**src/rtl/mem_writeback_stage.sv**
```systemverilog
// MEM and MEM/WB stage: word-addressed data RAM with a post-reset clear sequence,
// the MEM/WB pipeline buffer with stall/flush, and an optional LED register (MMIO_LED_EN).
module mem_writeback_stage #(
    parameter int DATA_WIDTH     = 32,
    parameter int ADDR_WIDTH     = 6,
    parameter int REG_ADDR_WIDTH = 5,
    parameter int LED_WIDTH      = 8
) (
    input  logic                      clk,
    input  logic                      reset,
    input  logic [1:0]                writeBackControlIn,
    input  logic [2:0]                memAccessControlIn,
    input  logic [DATA_WIDTH-1:0]     result,
    input  logic [DATA_WIDTH-1:0]     writeData,
    input  logic [REG_ADDR_WIDTH-1:0] rdIn,
    input  logic                      stall,
    input  logic                      flush,
    output logic                      busy,
    output logic                      memWbRegWrite,
    output logic [REG_ADDR_WIDTH-1:0] memWbRd,
    output logic [DATA_WIDTH-1:0]     memWbData,
    output logic [LED_WIDTH-1:0]      led
);

    localparam int DEPTH = 2 ** ADDR_WIDTH;

    typedef enum logic {CLEAR, RUN} stateT;

    stateT                    stateReg, stateNext;
    logic [ADDR_WIDTH-1:0]    clearCntReg, clearCntNext;
    logic [DATA_WIDTH-1:0]    ram [DEPTH];

    logic                     regWrite, memToReg, memWrite;
    logic [ADDR_WIDTH-1:0]    addr;
    logic [DATA_WIDTH-1:0]    readWord;
    logic                     isLedAddr, clearIsTop;

    logic                     ramWe;
    logic [ADDR_WIDTH-1:0]    ramWAddr;
    logic [DATA_WIDTH-1:0]    ramWData;

    logic                     memWbRegWriteReg;
    logic [REG_ADDR_WIDTH-1:0] memWbRdReg;
    logic [DATA_WIDTH-1:0]    memWbDataReg;

    // Byte-offset bits, high address bits, memRead and branch do not influence this stage.
    logic unusedBits;
    assign unusedBits = ^{result[DATA_WIDTH-1:ADDR_WIDTH+2], result[1:0],
                          memAccessControlIn[2], memAccessControlIn[0]};

    assign regWrite = writeBackControlIn[0];
    assign memToReg = writeBackControlIn[1];
    assign memWrite = memAccessControlIn[1];
    assign addr     = result[ADDR_WIDTH+1:2];
    assign busy     = (stateReg == CLEAR);

`ifdef MMIO_LED_EN
    logic [LED_WIDTH-1:0] ledReg;

    // The all-ones word address is the LED register; the RAM word behind it is never written.
    assign isLedAddr  = &addr;
    assign clearIsTop = &clearCntReg;
    assign readWord   = isLedAddr ? DATA_WIDTH'(ledReg) : ram[addr];
    assign led        = ledReg;

    always_ff @(posedge clk) begin
        if (reset) begin
            ledReg <= '0;
        end else if (stateReg == RUN && memWrite && !stall && isLedAddr) begin
            ledReg <= writeData[LED_WIDTH-1:0];
        end
    end
`else
    assign isLedAddr  = 1'b0;
    assign clearIsTop = 1'b0;
    assign readWord   = ram[addr];
    assign led        = {LED_WIDTH{1'b0}};
`endif

    always_ff @(posedge clk) begin
        if (reset) begin
            stateReg    <= CLEAR;
            clearCntReg <= '0;
        end else begin
            stateReg    <= stateNext;
            clearCntReg <= clearCntNext;
        end
    end

    always_comb begin
        stateNext    = stateReg;
        clearCntNext = clearCntReg;
        ramWe        = 1'b0;
        ramWAddr     = addr;
        ramWData     = writeData;
        case (stateReg)
            CLEAR: begin
                ramWe        = !clearIsTop;
                ramWAddr     = clearCntReg;
                ramWData     = '0;
                clearCntNext = clearCntReg + 1'b1;
                if (clearCntReg == {ADDR_WIDTH{1'b1}}) begin
                    stateNext = RUN;
                end
            end
            RUN: begin
                ramWe = memWrite && !stall && !isLedAddr;
            end
            default: begin
                stateNext = CLEAR;
            end
        endcase
    end

    // Single write port shared by the clear sequence and pipeline stores.
    always_ff @(posedge clk) begin
        if (ramWe && !reset) begin
            ram[ramWAddr] <= ramWData;
        end
    end

    // Flush takes priority over stall; the clear sequence only ever inserts bubbles.
    always_ff @(posedge clk) begin
        if (reset || stateReg == CLEAR || flush) begin
            memWbRegWriteReg <= 1'b0;
            memWbRdReg       <= '0;
            memWbDataReg     <= '0;
        end else if (!stall) begin
            memWbRegWriteReg <= regWrite && (rdIn != '0);
            memWbRdReg       <= rdIn;
            memWbDataReg     <= memToReg ? readWord : result;
        end
    end

    assign memWbRegWrite = memWbRegWriteReg;
    assign memWbRd       = memWbRdReg;
    assign memWbData     = memWbDataReg;

endmodule

```
**config.mk**
```make
export PLATFORM = ihp-sg13g2
export DESIGN_NAME = mem_writeback_stage
export DESIGN_NICKNAME = d
export VERILOG_FILES = /design/src/rtl/mem_writeback_stage.sv
export SDC_FILE = /design/constraint.sdc
export NUM_CORES = 2
export LEC_CHECK = 0
export BUFFER_PORTS_ARGS = -buffer_cell sg13g2_buf_2
export CAP_MARGIN = 20
export CORE_MARGIN = 35
export CORE_UTILIZATION = 45
export CTS_CLUSTER_DIAMETER = 150
export CTS_CLUSTER_SIZE = 7
export DETAILED_ROUTE_END_ITERATION = 10
export PLACE_DENSITY = 0.67
export SLEW_MARGIN = 20
export SYNTH_ARGS = -nofsm -noshare
export SYNTH_HDL_FRONTEND = slang
export SYNTH_SLANG_ARGS = --single-unit
```
**constraint.sdc**
```tcl
create_clock -name clk -period 3.1 [get_ports clk]
set_input_delay 0.31 -clock clk [delete_from_list [all_inputs] [get_ports clk]]
set_output_delay 0.31 -clock clk [all_outputs]
set_load 0.02 [all_outputs]
```
==> out/results.txt <==
Maximum vdd ir drop -> 12900 µV
Initial Util -> 45.3%
Post-synthesis cell area -> 184000 µm²
1st-iter DRT viols -> 4129
Clock Latency Late Sink -> 470 ps
Slew Limit Headroom -> 56.2%
Status -> complete, but fails checks
Hold Violations, Final -> 0
Least-Margin Pin Slew -> 1100 ps
Tap Count -> 0
Pwr Density -> 315 nW/µm²
Top-Level Pins -> 125
Final setup violation count -> 0
Final HPWL DP -> 313000 µm
CTS resizes -> 0
Highest net fanout along the worst path -> 8
Hold crit path type -> in -> reg
Worst Slack Setup Final -> 676 ps
Average wire per standard cell -> 36.2 µm
Port-buffer cells -> 114
TritonRoute pass-1 iters -> 5
CTS Buf Count -> 381
Most common cell in the netlist -> dfrbpq_1
All-layer global routing usage -> 10.0%
WL final -> 405000 µm
Antenna Nets Post-Route -> 0
Post-synthesis sequential area ratio -> 55.8%
Setup TNS Final -> 0 ps
Global-route wire length before repair -> 581000 µm
Final Cycle Share -> 78.2%
Post-place setup slack -> 417 ps
Startpoint class of the critical path -> flop
RD Place Congestion -> 0.500
Final nets -> 11200
Clk buf depth -> 4
Initial antenna violation count -> 6
Die Y -> 709 µm
Root Buffer Master -> buf_16
Total grt overflow -> 0
Synth top cells by count -> 2093 x dfrbpq_1, 1885 x nand2_1, 1861 x o21ai_1
Die W -> 709 µm
Pin count of the biggest net entering global routing -> 17
Max-fanout violation count -> 1
Layout fillers -> 21200
LEAKAGE -> 13600 nW
DRC Markers -> 0
Cell count after synthesis -> 8136
Syn avg cell area -> 22.6 µm²
Vias in the first global route -> 70500
Worst Setup End Kind -> flop
Via density -> 6.25
Crit Path Category -> reg -> reg
RSZ-0062 raised after global routing -> no
Via total after detailed routing -> 70000
Top cells by area, synth -> dfrbpq_1 56%, mux4_1 12%, o21ai_1 9.2%
Top FF cell, synth -> dfrbpq_1
Hold Path Stages -> 3
CTS tree -> done
Die area -> 502000 µm²
Share of cells above drive strength 1 -> 7.16%
Site Rows -> 168
Fin crit period -> 2420 ps
Skew final -> 23.6 ps
Max Cap Viol -> 0
Violated checks -> max-fanout violations
Worst-path clk slew -> 20 ps
Unique masters post-synth -> 41
N_diodes -> 0
Synth-to-Final Area Change -> 15.0%
R2R depth -> 8
Crit path arrival time -> 2740 ps
Endpoint required time on the critical path -> 3420 ps
Core area -> 405000 µm²
Seq cells post-synth -> 2093
Max-slew violation count -> 0
Register-to-register setup slack -> 680 ps
Synth warn -> 1
Final core utilization -> 52.1%
CTS H-Tree Depth -> 6
Clock sink count -> 2093
Share of the synthesized area in the top cell type -> 55.8%
Worst Hold Slack -> 182 ps
Largest area contributor in the netlist -> dfrbpq_1
Max frequency -> 412 MHz
[per-layer routing]
metal   up-vias  track usage [%]  wire [µm]
Metal1    34900                -          -
Metal2    33400             23.0     202000
Metal3     1707             17.1     189000
Metal4       24            0.323      13800
Metal5        -           0.0126        223
[layout make-up]
cell class / instances / area (µm²) / area share, %
Inverter: 29 / 169 / 0.0799
Clock inverter: 1 / 5.44 / 0.00258
Tie cell: 2101 / 15200 / 7.22
Timing Repair Buffer: 1446 / 11900 / 5.64
Multi-Input combinational cell: 5116 / 63000 / 29.8
Sequential cell: 2093 / 103000 / 48.6
Clock buffer: 403 / 18200 / 8.64
[cell usage in the layout, fill, tap and decap left out, drive strengths merged, types with 8 or more instances in the layout]
| cell | Yosys | routed |
|---|---|---|
| nand3 | 48 | 48 |
| nor3 | 14 | 14 |
| nor2b | 18 | 18 |
| o21ai | 1861 | 1861 |
| dfrbpq | 2093 | 2093 |
| nand2 | 1885 | 1885 |
| nor2 | 68 | 68 |
| a21oi | 68 | 68 |
| and3 | 9 | 9 |
| buf | 896 | 1835 |
| tiehi | 1 | 2093 |
| and2 | 66 | 66 |
| dlygate4sd3 | 0 | 14 |
| mux4 | 573 | 573 |
| inv | 29 | 30 |
| nand2b | 43 | 43 |
| a22oi | 52 | 52 |
| tielo | 1 | 8 |
| a221oi | 53 | 53 |
| mux2 | 323 | 323 |
[final timing paths]
path | startpoint | end
max | stateReg | ram[56][21]
min | result[18] | memWbData[18]
max reg2reg | stateReg | ram[56][21]
min reg2reg | ram[49][8] | ram[49][8]
[stage by stage]
step / power [mW] / std cells / area (µm²)
after floorplan: 38.7 / 10200 / 199000
after global placement: 39.0 / 10800 / 193000
after detailed placement: 39.0 / 10800 / 193000
after CTS: 66.5 / 11200 / 211000
after global routing: 67.7 / 11200 / 211000
final: 66.6 / 11200 / 211000
[where the power goes]
part | internal, mW | switching [mW]
Clock | 18.8 | 8.95
Combinational | 0.965 | 1.07
Sequential | 36.7 | 0.0285
Total | 56.5 | 10.0
[cells by family (layout without fill, tap and decap cells)]
group / after synthesis / after routing / synth area share (%)
buffers and inverters: 925 / 1879 / 9.84
other: 2 / 2101 / 0.00790
muxes: 896 / 896 / 15.1
DFF: 2093 / 2093 / 55.8
xor gates and xnor gates: 5 / 5 / 0.0395
and+or+nand+nor: 2177 / 2177 / 8.90
AOI/OAI and AO/OA: 2038 / 2038 / 10.3
[sequential cells by signal (all words and copies together) (netlist names)]
register	cells
clearCntReg	6
memWbData	32
memWbRd	5
memWbRegWrite	1
ram	2048
stateReg	1
[repair_timing]
| action | CTS | global route |
|---|---|---|
| endpoints found under the hold margin | 15 | 0 |
| setup buffers | 0 | 0 |
| hold buffers | 14 | 0 |
[worst max-delay path: stages, from the launching register on]
cell and delay (ps):
dfrbpq_1 260, buf_1 180, buf_2 240, a21o_1 180, and3_1 310, nand2_1 470, buf_2 270, buf_1 210
o21ai_1 130
No activity file was read; power rests on OpenSTA's default activity.
